--- src/rtl/sum_pkg.sv ---
// Shared types and defaults for the N-operand summer front end.
package sum_pkg;

  typedef enum logic [1:0] {
    FILL   = 2'd0,
    START  = 2'd1,
    WAIT   = 2'd2,
    RESULT = 2'd3
  } state_t;

  localparam int SUM_N    = 30;
  localparam int SUM_W_IN = 5;

  function automatic int sum_width(input int n, input int w);
    return w + $clog2(n);
  endfunction

endpackage

--- src/rtl/sum_frame_feeder_if.sv ---
// Operand stream, summer handshake and result stream of the frame feeder.
interface sum_frame_feeder_if
  import sum_pkg::*;
#(
  parameter int N     = SUM_N,
  parameter int W     = SUM_W_IN,
  parameter int SUM_W = sum_width(SUM_N, SUM_W_IN)
) ();

  logic             in_valid;
  logic             in_ready;
  logic [W-1:0]     in_data;
  logic [N*W-1:0]   nums;
  logic             sum_start;
  logic             sum_done;
  logic [SUM_W-1:0] sum_result;
  logic             res_valid;
  logic             res_ready;
  logic [SUM_W-1:0] res_data;
  logic             res_err;

  // master drives operands and consumes results; slave is the feeder
  modport master (
    output in_valid, in_data, sum_done, sum_result, res_ready,
    input  in_ready, nums, sum_start, res_valid, res_data, res_err
  );

  modport slave (
    input  in_valid, in_data, sum_done, sum_result, res_ready,
    output in_ready, nums, sum_start, res_valid, res_data, res_err
  );

endinterface

--- src/rtl/sum_operand_buf.sv ---
// N x W operand register file: one indexed write port, flattened parallel read.
module sum_operand_buf #(
  parameter int N     = 30,
  parameter int W     = 5,
  parameter int IDX_W = (N > 1) ? $clog2(N) : 1
) (
  input  logic             clk,
  input  logic             rst,
  input  logic             wr_en,
  input  logic [IDX_W-1:0] wr_idx,
  input  logic [W-1:0]     wr_data,
  output logic [N*W-1:0]   rd_data
);

  logic [N*W-1:0] mem;

  always_ff @(posedge clk) begin
    if (rst) begin
      mem <= '0;
    end else if (wr_en) begin
      mem[int'(wr_idx)*W +: W] <= wr_data;
    end
  end

  assign rd_data = mem;

endmodule

--- src/rtl/sum_frame_feeder.sv ---
// Collects N operand beats, kicks the summer, and returns its sum (or a timeout error).
module sum_frame_feeder
  import sum_pkg::*;
#(
  parameter int N       = SUM_N,
  parameter int W       = SUM_W_IN,
  parameter int SUM_W   = sum_width(N, W),
  parameter int TIMEOUT = 16
) (
  input logic              clk,
  input logic              rst,
  sum_frame_feeder_if.slave bus
);

  localparam int IDX_W = (N > 1) ? $clog2(N) : 1;
  localparam int TMR_W = $clog2(TIMEOUT + 1);

  localparam logic [1:0] S_FILL   = FILL;
  localparam logic [1:0] S_START  = START;
  localparam logic [1:0] S_WAIT   = WAIT;
  localparam logic [1:0] S_RESULT = RESULT;

  logic [1:0]       state;
  logic [IDX_W-1:0] idx;
  logic [TMR_W-1:0] timer;
  logic [SUM_W-1:0] res_data_q;
  logic             res_err_q;
  logic             wr_en;
  logic [N*W-1:0]   nums_w;

  assign wr_en = (state == S_FILL) && bus.in_valid;

  sum_operand_buf #(
    .N     (N),
    .W     (W),
    .IDX_W (IDX_W)
  ) u_operand_buf (
    .clk     (clk),
    .rst     (rst),
    .wr_en   (wr_en),
    .wr_idx  (idx),
    .wr_data (bus.in_data),
    .rd_data (nums_w)
  );

  always_ff @(posedge clk) begin
    if (rst) begin
      state      <= S_FILL;
      idx        <= '0;
      timer      <= '0;
      res_data_q <= '0;
      res_err_q  <= 1'b0;
    end else begin
      case (state)
        S_FILL: begin
          if (bus.in_valid) begin
            if (idx == IDX_W'(N - 1)) begin
              idx   <= '0;
              state <= S_START;
            end else begin
              idx <= idx + 1'b1;
            end
          end
        end
        S_START: begin
          timer <= '0;
          state <= S_WAIT;
        end
        S_WAIT: begin
          timer <= timer + 1'b1;
          // a done landing on the last allowed cycle still counts as success
          if (bus.sum_done) begin
            res_data_q <= bus.sum_result;
            res_err_q  <= 1'b0;
            state      <= S_RESULT;
          end else if (timer == TMR_W'(TIMEOUT - 1)) begin
            res_data_q <= '0;
            res_err_q  <= 1'b1;
            state      <= S_RESULT;
          end
        end
        S_RESULT: begin
          if (bus.res_ready) begin
            state <= S_FILL;
          end
        end
        default: state <= S_FILL;
      endcase
    end
  end

  // handshake outputs come straight from the state register
  assign bus.in_ready  = (state == S_FILL);
  assign bus.sum_start = (state == S_START);
  assign bus.res_valid = (state == S_RESULT);
  assign bus.res_data  = res_data_q;
  assign bus.res_err   = res_err_q;
  assign bus.nums      = nums_w;

endmodule

--- src/flat_wrapper.sv ---
// flat-port wrapper written by rule: the top's interface ports become plain ports
module sum_frame_feeder_flat import sum_pkg::*;
#(
  parameter int N       = SUM_N,
  parameter int W       = SUM_W_IN,
  parameter int SUM_W   = sum_width(N, W),
  parameter int TIMEOUT = 16
)
  (clk, rst, bus_in_valid, bus_in_data, bus_sum_done, bus_sum_result, bus_res_ready, bus_in_ready, bus_nums, bus_sum_start, bus_res_valid, bus_res_data, bus_res_err);
  sum_frame_feeder_if #(.N(N), .W(W), .SUM_W(SUM_W)) bus_i ();
  input logic clk;
  input logic rst;
  input wire logic [$bits(bus_i.in_valid)-1:0] bus_in_valid;
  input wire logic [$bits(bus_i.in_data)-1:0] bus_in_data;
  input wire logic [$bits(bus_i.sum_done)-1:0] bus_sum_done;
  input wire logic [$bits(bus_i.sum_result)-1:0] bus_sum_result;
  input wire logic [$bits(bus_i.res_ready)-1:0] bus_res_ready;
  output wire logic [$bits(bus_i.in_ready)-1:0] bus_in_ready;
  output wire logic [$bits(bus_i.nums)-1:0] bus_nums;
  output wire logic [$bits(bus_i.sum_start)-1:0] bus_sum_start;
  output wire logic [$bits(bus_i.res_valid)-1:0] bus_res_valid;
  output wire logic [$bits(bus_i.res_data)-1:0] bus_res_data;
  output wire logic [$bits(bus_i.res_err)-1:0] bus_res_err;
  assign bus_i.in_valid = bus_in_valid;
  assign bus_i.in_data = bus_in_data;
  assign bus_i.sum_done = bus_sum_done;
  assign bus_i.sum_result = bus_sum_result;
  assign bus_i.res_ready = bus_res_ready;
  assign bus_in_ready = bus_i.in_ready;
  assign bus_nums = bus_i.nums;
  assign bus_sum_start = bus_i.sum_start;
  assign bus_res_valid = bus_i.res_valid;
  assign bus_res_data = bus_i.res_data;
  assign bus_res_err = bus_i.res_err;
  sum_frame_feeder #(.N(N), .W(W), .SUM_W(SUM_W), .TIMEOUT(TIMEOUT)) u_core (.clk(clk), .rst(rst), .bus(bus_i));
endmodule
--- config.mk ---
export PLATFORM = asap7
export DESIGN_NAME = sum_frame_feeder_flat
export DESIGN_NICKNAME = d
export VERILOG_FILES = /design/src/rtl/sum_pkg.sv /design/src/rtl/sum_frame_feeder_if.sv /design/src/rtl/sum_operand_buf.sv /design/src/rtl/sum_frame_feeder.sv /design/src/flat_wrapper.sv
export SDC_FILE = /design/constraint.sdc
export NUM_CORES = 1
export LEC_CHECK = 0
export ABC_AREA = 1
export ABC_CLOCK_PERIOD_IN_PS = 350
export BUFFER_PORTS_ARGS = -buffer_cell BUFx2_ASAP7_75t_R
export CORE_MARGIN = 1.2
export CORE_UTILIZATION = 57
export CORNER = TC
export CTS_CLUSTER_SIZE = 20
export DETAILED_ROUTE_END_ITERATION = 7
export GPL_TIMING_DRIVEN = 0
export PLACE_DENSITY = 0.81
export SLEW_MARGIN = 40
export SYNTH_ARGS = -nofsm -noshare
export SYNTH_HDL_FRONTEND = slang
export SYNTH_SLANG_ARGS = --single-unit
--- constraint.sdc ---
# times in ps, capacitances in fF
create_clock -name clk -period 350 [get_ports clk]
set_clock_uncertainty 10 [all_clocks]
set_input_delay 70 -clock clk [delete_from_list [all_inputs] [get_ports clk]]
set_output_delay 70 -clock clk [all_outputs]
set_load 1 [all_outputs]
==> results of run 1 <==
-- logic make-up after synthesis --
kind of cell / after synthesis / synth area share
and+or+nand+nor: 394 / 0.292
buffers and inverters: 265 / 0.107
AOI/OAI and AO/OA: 234 / 0.209
DFF: 173 / 0.389
xor gates and xnor gates: 2 / 0.00247
-- worst min-delay path, stage by stage --
cell and delay (ps):
BUFx2 17, AO21x1 19, AND3x1 14
-- per-layer routing --
metal  GRT usage  vias up  part of all wire  wire, µm
M7             0        -                 0         0
M6             0        0                 0         0
M1             -     3743                 -         -
M3         0.240      663              0.48      1440
M5        0.0394        0             0.049       149
M4        0.0417      149              0.12       353
M2         0.263     4922              0.36      1070
-- repair_timing --
item,in CTS,in global routing
setup buffers,2,6
gates resized for setup,1,2
setup endpoints to repair,16,25
hold buffers,10,1
pin swaps,2,2
endpoints found under the hold margin,10,1
-- through the flow --
step | area, µm² | std cells | hold slack [ps]
floorplan | 130 | 1068 | 41.4
global placement | 146 | 1359 | 42.9
detailed placement | 146 | 1359 | 43.8
CTS | 154 | 1403 | 1.00
global route | 155 | 1410 | 3.24
finish | 155 | 1410 | 7.86
-- report_power, final --
part	total, mW	internal (mW)	switching, mW
Clock	0.565	0.309	0.256
Sequential	0.592	0.591	0.00166
Combinational	0.135	0.0393	0.0954
-- registers in the layout (all words and copies together), names as in the netlist --
signal / flops
u_core.bus.res_data: 10
u_core.u_operand_buf.rd_data: 150
u_core.idx: 5
u_core.state: 2
u_core.bus.res_err: 1
u_core.timer: 5
-- cells in the mapped netlist (all sizes together) --
cell type  instances
AND2              34
AND3              32
AND4               8
AO21              35
AOI21             92
AOI211            15
BUF               54
DFFHQN           173
INV              211
NAND2            141
NAND3             15
NOR2             137
NOR3              13
OA21               3
OA211              6
OAI21             83
OR3                7
OR4                2
OR5                5
XOR2               2
-- final cells by class --
class,instances,area [µm²]
inverter,211,9.29
clock buffer,20,4.68
sequential,173,50.5
timing repair buffer,200,14.8
buffer,54,4.65
fill,1155,68.1
clock inverter,12,2.41
tap,110,3.21
multi-input combinational,630,65.4
-- how the worst max path moves through the flow --
stage,start,to,slack (ps),depth (start not counted)
3_3_place_gp,bus_in_data[3],u_core.u_operand_buf.rd_data[58],-32,7
6_report,u_core.state[1],u_core.u_operand_buf.rd_data[61],12,7
2_1_floorplan,u_core.idx[2],u_core.u_operand_buf.rd_data[56],33,7
3_5_place_dp,bus_in_data[3],u_core.u_operand_buf.rd_data[58],-32,7
5_1_grt,u_core.idx[2],u_core.u_operand_buf.rd_data[63],3,8
4_1_cts,u_core.idx[2],u_core.u_operand_buf.rd_data[141],11,9
==> qor.yml, run 1 <==
worst_setup_path:
  reg2reg_depth: 7
  path_max_fanout: 10
  cp_cell_sequence: "AND2x2 > NAND2x1 > AOI21x1 > BUFx3 > BUFx2 > NAND2x1 > AOI21x1"
  crit_arrival_ps: 404
  worst-endpoint-required_ps: 415
  crit_buf_inv: 2
  path_class: "reg -> reg"
  critPathSlowestCell: "DFFHQNx1"
  r2r_slack_ps: 12
  reg2reg_from: "u_core.state[1]"
  cp-end-kind: "flip-flop"
  start_kind: "flip-flop"
  max_stage_delay_ps: 70
  crit_family: "simple AND/OR/NAND/NOR gates"
  reg2reg_to: "u_core.u_operand_buf.rd_data[61]"
sta:
  worst_pin_slew_ps: 126
  rsz0062_at_grt: "false"
  tns_ps: 0
  min_period_ps: 338
  setup_viol: 0
  max_freq_mhz: 2960
  drv_slew: 0
  slew_headroom: 0.607
  final_hold_viol_count: 0
  period_share: 0.967
  worst_slack_ps: 11.6
global_route:
  grt_pass1_wl_mm: 4.55
  grt_pass1_vias: 8627
  grt.total_usage: 0.120
  grt_max_degree: 18
  grt-ovfl-total: 0
min_path:
  hold_depth: 3
  hold_start: "bus_in_valid"
  hold_class: "in -> reg"
  whs_endpoint: "u_core.state[0]"
yosys:
  netlist_area_um2: 130
  synth_top_area_frac: 0.389
  synth_top_area_cell: "DFFHQNx1"
  ys_top_cells_by_area: "DFFHQNx1 39%, NOR2x1 9.0%, NAND2x1 8.8%"
  synth-seq-cells: 173
  avgSynthCellArea_um2: 0.121
  syn_nets: 1088
  ys_warn_count: 1
  synthCells: 1068
  synth_seq_area_share: 0.389
  synthDistinctLibCells: 28
power_and_ir_drop:
  ir_worst_vdd_mv: 4.51
  power.density_nw_per_um2: 8340
  power.total_mw: 1.29
  leakagePower_nw: 148
placed_design:
  port_buffers: 181
  dp_hpwl_mm: 2.31
  gp_congestion: 0.582
  preCtsSetupSlack_ps: -31.7
clock_network:
  root_buffer: "BUFx4"
  clk_latency_ps: 90
  cts_sinks: 173
  cts.path.max_buffers: 2
  cts_buffers: 17
  clk_pin_slew_worst_paths_ps: 19
  cts_tree: "done"
  htree_levels: 4
routing:
  drc_errors: 0
  wire_per_inst_um: 2.14
  ant_nets: 0
  route.final.wire_length_mm: 3.02
  drt_iter0_drc: 163
  via_count: 9477
  drt_pass1_iterations: 4
  detail_route.vias_per_cell: 6.72
die:
  core-area_um2: 223
  start_util: 0.582
  boundaryPins: 184
  fp-row-count: 55
  die_h_um: 17.5
  die_w_um: 17.5
  dieArea_um2: 306
flow_run:
  maxCapViolations: 0
layout:
  diodes: 0
  layout_commonest_cell: "BUFx2"
  drive_gt1_frac: 0.271
  fin_util: 0.695
  final_cell_mix: "233 x BUFx2, 207 x INVx1, 172 x DFFHQNx1"
  final_net_count: 1307
  syn2layout_area_growth_pct: 19.4
status:
  status: "finished, final reports clean"
Power figures use the tool's default switching activity.
==> run 2, diff against run 1 <==
--- a/config.mk
+++ b/config.mk
@@ -18,4 +18,6 @@
 export SLEW_MARGIN = 40
 export SYNTH_ARGS = -nofsm -noshare
 export SYNTH_HDL_FRONTEND = slang
+export SYNTH_HIERARCHICAL = 1
+export SYNTH_MINIMUM_KEEP_SIZE = 0
 export SYNTH_SLANG_ARGS = --single-unit
==> qor.yml, run 2 <==
routing:
  drt_pass1_iterations: 4
  route.final.wire_length_mm: 2.92
  m3_length_mm: 1.41
  detail_route.vias_per_cell: 6.91
  drt-m2-wl_mm: 1.07
  drc_errors: 0
  wire_per_inst_um: 2.10
  wl_m4_um: 330
  ant_nets: 0
  drt_iter0_drc: 140
  via_count: 9586
global_route:
  grt.total_usage: 0.115
  grt_max_degree: 17
  grt_pass1_wl_mm: 4.53
  grt-ovfl-total: 0
  grt_pass1_vias: 8898
yosys:
  avgSynthCellArea_um2: 0.123
  synth_top_cells_by_count: "215 x INVx1, 173 x DFFHQNx1, 134 x AOI21x1"
  synthDistinctLibCells: 33
  synthCells: 1053
  synth_top_area_cell: "DFFHQNx1"
  netlist_area_um2: 129
  async_flop_share: 0
  synth_seq_area_share: 0.390
  synth.most_common_cell: "INVx1"
  synth-seq-cells: 173
  synth-main-ff-cell: "DFFHQNx1"
  ys_top_cells_by_area: "DFFHQNx1 39%, AOI21x1 12%, INVx1 7.3%"
  synth_top_area_frac: 0.390
  ys_warn_count: 34
  syn_nets: 1073
worst_setup_path:
  reg2reg_depth: 8
  cp-end-kind: "flip-flop"
  start_kind: "flip-flop"
  path_class: "reg -> reg"
  worst-endpoint-required_ps: 418
  crit_arrival_ps: 411
  path_max_fanout: 10
power_and_ir_drop:
  pwr-share-seq: 0.391
  switching_share: 0.336
  leakagePower_nw: 149
  power_switching_mw: 0.542
  power.density_nw_per_um2: 10500
  power.total_mw: 1.61
  comb_power_share: 0.252
  clockPowerShare: 0.357
  p_int_mw: 1.07
  ir_worst_vdd_mv: 3.46
clock_network:
  clk_pin_slew_worst_paths_ps: 19
  cts.path.max_buffers: 2
  cts_tree: "done"
  clk_latency_ps: 86
  htree_levels: 4
  root_buffer: "BUFx4"
  cts_sinks: 173
  cts_buffers: 17
sta:
  max_freq_mhz: 2920
  hold_ws_ps: 4.85
  worst_pin_slew_ps: 106
  drv_slew: 0
  setup_viol: 0
  period_share: 0.979
  final_hold_viol_count: 0
  slew_headroom: 0.670
  min_period_ps: 343
layout:
  final.fill_count: 1191
  diodes: 0
  multi_input_area_um2: 64.6
  layout_commonest_cell: "BUFx2"
  final_cell_count_no_fill: 1388
  final_net_count: 1285
  largest_reg_flops: 150
  final_area_um2: 154
  seqCellArea_um2: 50.5
  drive_gt1_frac: 0.296
  final_cell_mix: "226 x BUFx2, 210 x INVx1, 172 x DFFHQNx1"
  syn2layout_area_growth_pct: 19.2
placed_design:
  placed_cells: 1341
  dp_hpwl_mm: 2.18
  gp_congestion: 0.573
  placed_cell_area_um2: 146
  port_buffers: 178
flow_run:
  maxCapViolations: 0
die:
  fp-row-count: 55
  core-area_um2: 223
  die_h_um: 17.5
  die_w_um: 17.5
  boundaryPins: 184
  dieArea_um2: 305
  start_util: 0.581
min_path:
  hold_depth: 2
  hold_class: "in -> reg"
status:
  status: "finished, final reports clean"
run 2: layout make-up:
type,instances,share of cell area
Multi-Input combinational cell,600,0.419
Tap cell,110,0.0208
Timing Repair Buffer,194,0.0948
Sequential cell,173,0.327
Clock inverter,11,0.0107
Inverter,221,0.0639
Buffer,58,0.0310
Clock buffer,21,0.0332
run 2: stage by stage:
step	setup TNS [ps]	util	setup slack (ps)
finish	0	0.692	7.45
global route	-0.601	0.692	-0.601
CTS	-1.20	0.691	-0.853
detailed placement	-1732	0.653	-38.5
global placement	-1648	0.653	-36.4
floorplan	0	-	7.28
run 2: worst paths after layout:
kind / from / endpoint / slack [ps]
max reg2reg: u_core/idx[1] / u_core/u_operand_buf/rd_data[0] / 7
max: u_core/idx[1] / u_core/u_operand_buf/rd_data[0] / 7
min reg2reg: u_core/u_operand_buf/rd_data[9] / u_core/u_operand_buf/rd_data[9] / 43
min: rst / u_core/bus.res_data[4] / 5
run 2: cell families after synthesis:
family,count (synthesis),share of synthesized area
AND/OR/NAND/NOR,301,0.240
AO/OA/AOI/OAI,296,0.254
buffers and inverters,281,0.114
flip-flops,173,0.390
XOR/XNOR,2,0.00259
run 2: per-layer routing:
layer,track usage,vias up,part of all wire
M1,-,3806,-
M2,0.264,5046,0.37
M3,0.230,611,0.48
M4,0.0386,123,0.11
M5,0.0290,0,0.034
M6,0,0,0
M7,0,-,0
run 2: timing repair:
action | 4_1_cts | 5_1_grt
resized for setup | 7 | 2
gates cloned | 1 | 0
setup buffers | 11 | 2
pin swaps | 7 | 1
setup endpoints to repair | 98 | 70
endpoints found under the hold margin | 1 | 2
hold buffers | 1 | 2
run 2: power groups by stage:
| stage | Combinational (mW) | Clock, mW | Sequential, mW |
|---|---|---|---|
| 2_1_floorplan | 0.312 | 0 | 0.650 |
| 3_3_place_gp | 0.375 | 0 | 0.652 |
| 3_5_place_dp | 0.379 | 0 | 0.652 |
| 4_1_cts | 0.402 | 0.576 | 0.632 |
| 5_1_grt | 0.422 | 0.592 | 0.631 |
| 6_report | 0.406 | 0.575 | 0.631 |
run 2: worst max-delay path, cell delays in order (launching register included):
cell and delay [ps]:
DFFHQNx1 62, INVx2 22, BUFx6f 24, NOR2x2 21, NAND2x2 38, NOR2x1 40, NAND2x1 58, NAND2x1 15
OA211x2 38
==> run 3, diff against run 2 <==
--- a/config.mk
+++ b/config.mk
@@ -6,7 +6,7 @@
 export NUM_CORES = 1
 export LEC_CHECK = 0
 export ABC_AREA = 1
-export ABC_CLOCK_PERIOD_IN_PS = 350
+export ABC_CLOCK_PERIOD_IN_PS = 365
 export BUFFER_PORTS_ARGS = -buffer_cell BUFx2_ASAP7_75t_R
 export CORE_MARGIN = 1.2
 export CORE_UTILIZATION = 57
==> constraint.sdc (replaced) <==
# times in ps, capacitances in fF
create_clock -name clk -period 365 [get_ports clk]
set_clock_uncertainty 10 [all_clocks]
set_input_delay 73 -clock clk [delete_from_list [all_inputs] [get_ports clk]]
set_output_delay 73 -clock clk [all_outputs]
set_load 1 [all_outputs]
==> qor.yml, run 3 (synthesized netlist as in run 2, its figures left out) <==
worst_setup_path:
  r2r_slack_ps: 10
  worst-endpoint-required_ps: 426
  reg2reg_to: "u_core/u_operand_buf/rd_data[50]"
  start_kind: "flip-flop"
  startpoint: "u_core/state[0]"
  reg2reg_depth: 10
  crit_arrival_ps: 415
  cp-end-kind: "flip-flop"
  reg2reg_from: "u_core/state[0]"
  path_max_fanout: 11
  path_class: "reg -> reg"
placed_design:
  dp_hpwl_mm: 2.17
  port_buffers: 178
  gp_congestion: 0.575
  preCtsSetupSlack_ps: -27.4
routing:
  ant_nets: 0
  drt_pass1_iterations: 4
  m3_length_mm: 1.39
  via_count: 9583
  wire_per_inst_um: 2.08
  detail_route.vias_per_cell: 6.93
  drc_errors: 0
  drt_iter0_drc: 194
  drt-m2-wl_mm: 1.08
  wl_m4_um: 310
  route.final.wire_length_mm: 2.87
min_path:
  hold_class: "in -> reg"
  hold_start: "bus_sum_done"
  hold_depth: 3
  whs_endpoint: "u_core/bus.res_err"
layout:
  drive_gt1_frac: 0.289
  syn2layout_area_growth_pct: 17.1
  final_net_count: 1279
  final_cell_mix: "227 x BUFx2, 212 x INVx1, 172 x DFFHQNx1"
  largest_reg_flops: 150
  layout_commonest_cell: "BUFx2"
  diodes: 0
die:
  dieArea_um2: 305
  die_h_um: 17.5
  core-area_um2: 223
  start_util: 0.581
  die_w_um: 17.5
  boundaryPins: 184
  fp-row-count: 55
sta:
  drv_slew: 0
  worst_pin_slew_ps: 112
  final_hold_viol_count: 0
  worst_slack_ps: 10.2
  period_share: 0.972
  max_freq_mhz: 2820
  slew_headroom: 0.650
  setup_viol: 0
  min_period_ps: 355
flow_run:
  maxCapViolations: 0
global_route:
  grt_max_degree: 17
  grt.total_usage: 0.114
  grt_pass1_wl_mm: 4.45
  grt-ovfl-total: 0
  grt_pass1_vias: 8693
clock_network:
  cts.path.max_buffers: 2
  root_buffer: "BUFx4"
  clk_latency_ps: 85
  cts_sinks: 173
  htree_levels: 4
  cts_tree: "done"
  cts_buffers: 17
  clk_pin_slew_worst_paths_ps: 18
status:
  status: "finished, final reports clean"
power_and_ir_drop:
  ir_worst_vdd_mv: 4.01
  power.total_mw: 1.45
  leakagePower_nw: 146
  power.density_nw_per_um2: 9530
==> run 3: cell count changes in the layout (fill, tap and decap cells not counted), moves of 3 or more <==
cell,before,now
BUFx24,4,0
BUFx4f,2,7
BUFx6f,10,7
CKINVDCx5p33,3,0
==> run 3: power breakdown <==
part	internal, mW	leakage, nW	switching, mW
combinational	0.112	101	0.269
sequential	0.593	37.9	0.0131
clock	0.243	6.90	0.216
==> run 3: timing repair <==
action / CTS / global route
cloned: 0 / 1
hold buffers: 1 / 0
pin swaps: 2 / 2
setup buffers: 4 / 3
resized for setup: 3 / 3
hold endpoints to repair: 1 / 0
endpoints found under the setup margin: 75 / 63
==> run 3: how the worst max path moves through the flow <==
stage,end,slack [ps],cells past startpoint
floorplan,u_core/u_operand_buf/rd_data[27],12,8
global placement,u_core/u_operand_buf/rd_data[28],-26,8
detailed placement,u_core/u_operand_buf/rd_data[28],-27,8
CTS,u_core/u_operand_buf/rd_data[47],1,10
global route,u_core/u_operand_buf/rd_data[46],-0.09,10
finish,u_core/u_operand_buf/rd_data[50],10,10
==> run 3: per-stage QoR <==
stage | instance area, µm² | utilization | hold slack [ps] | instances | setup TNS [ps]
after floorplan | 129 | - | 41.5 | 1053 | 0
after global placement | 146 | 0.653 | 42.9 | 1341 | -839
after detailed placement | 146 | 0.653 | 43.2 | 1341 | -946
after CTS | 151 | 0.678 | 4.82 | 1378 | 0
after global routing | 152 | 0.680 | 2.72 | 1382 | -0.0903
final | 152 | 0.680 | 6.45 | 1382 | 0
==> run 3: cell type report <==
class / count / area, µm²
Timing Repair Buffer: 186 / 13.8
Clock inverter: 7 / 0.627
Inverter: 221 / 9.83
Clock buffer: 25 / 4.30
Fill cell: 1195 / 71.3
Sequential cell: 173 / 50.5
Multi-Input combinational cell: 600 / 64.5
Tap cell: 110 / 3.21
Buffer: 60 / 4.94
==> run 3: layer usage <==
metal | share of wire | GRT usage
M2 | 0.37 | 0.265
M3 | 0.48 | 0.228
M4 | 0.11 | 0.0330
M5 | 0.033 | 0.0294
M6 | 0 | 0
M7 | 0 | 0
==> run 3: worst max-delay path: stages, from the launching register on <==
cell      delay, ps
DFFHQNx1         54
BUFx6f           25
AND3x1           30
BUFx6f           21
BUFx2            39
INVx2            29
AOI21x1          21
BUFx6f           27
BUFx4f           30
AND3x1           28
OA21x2           21
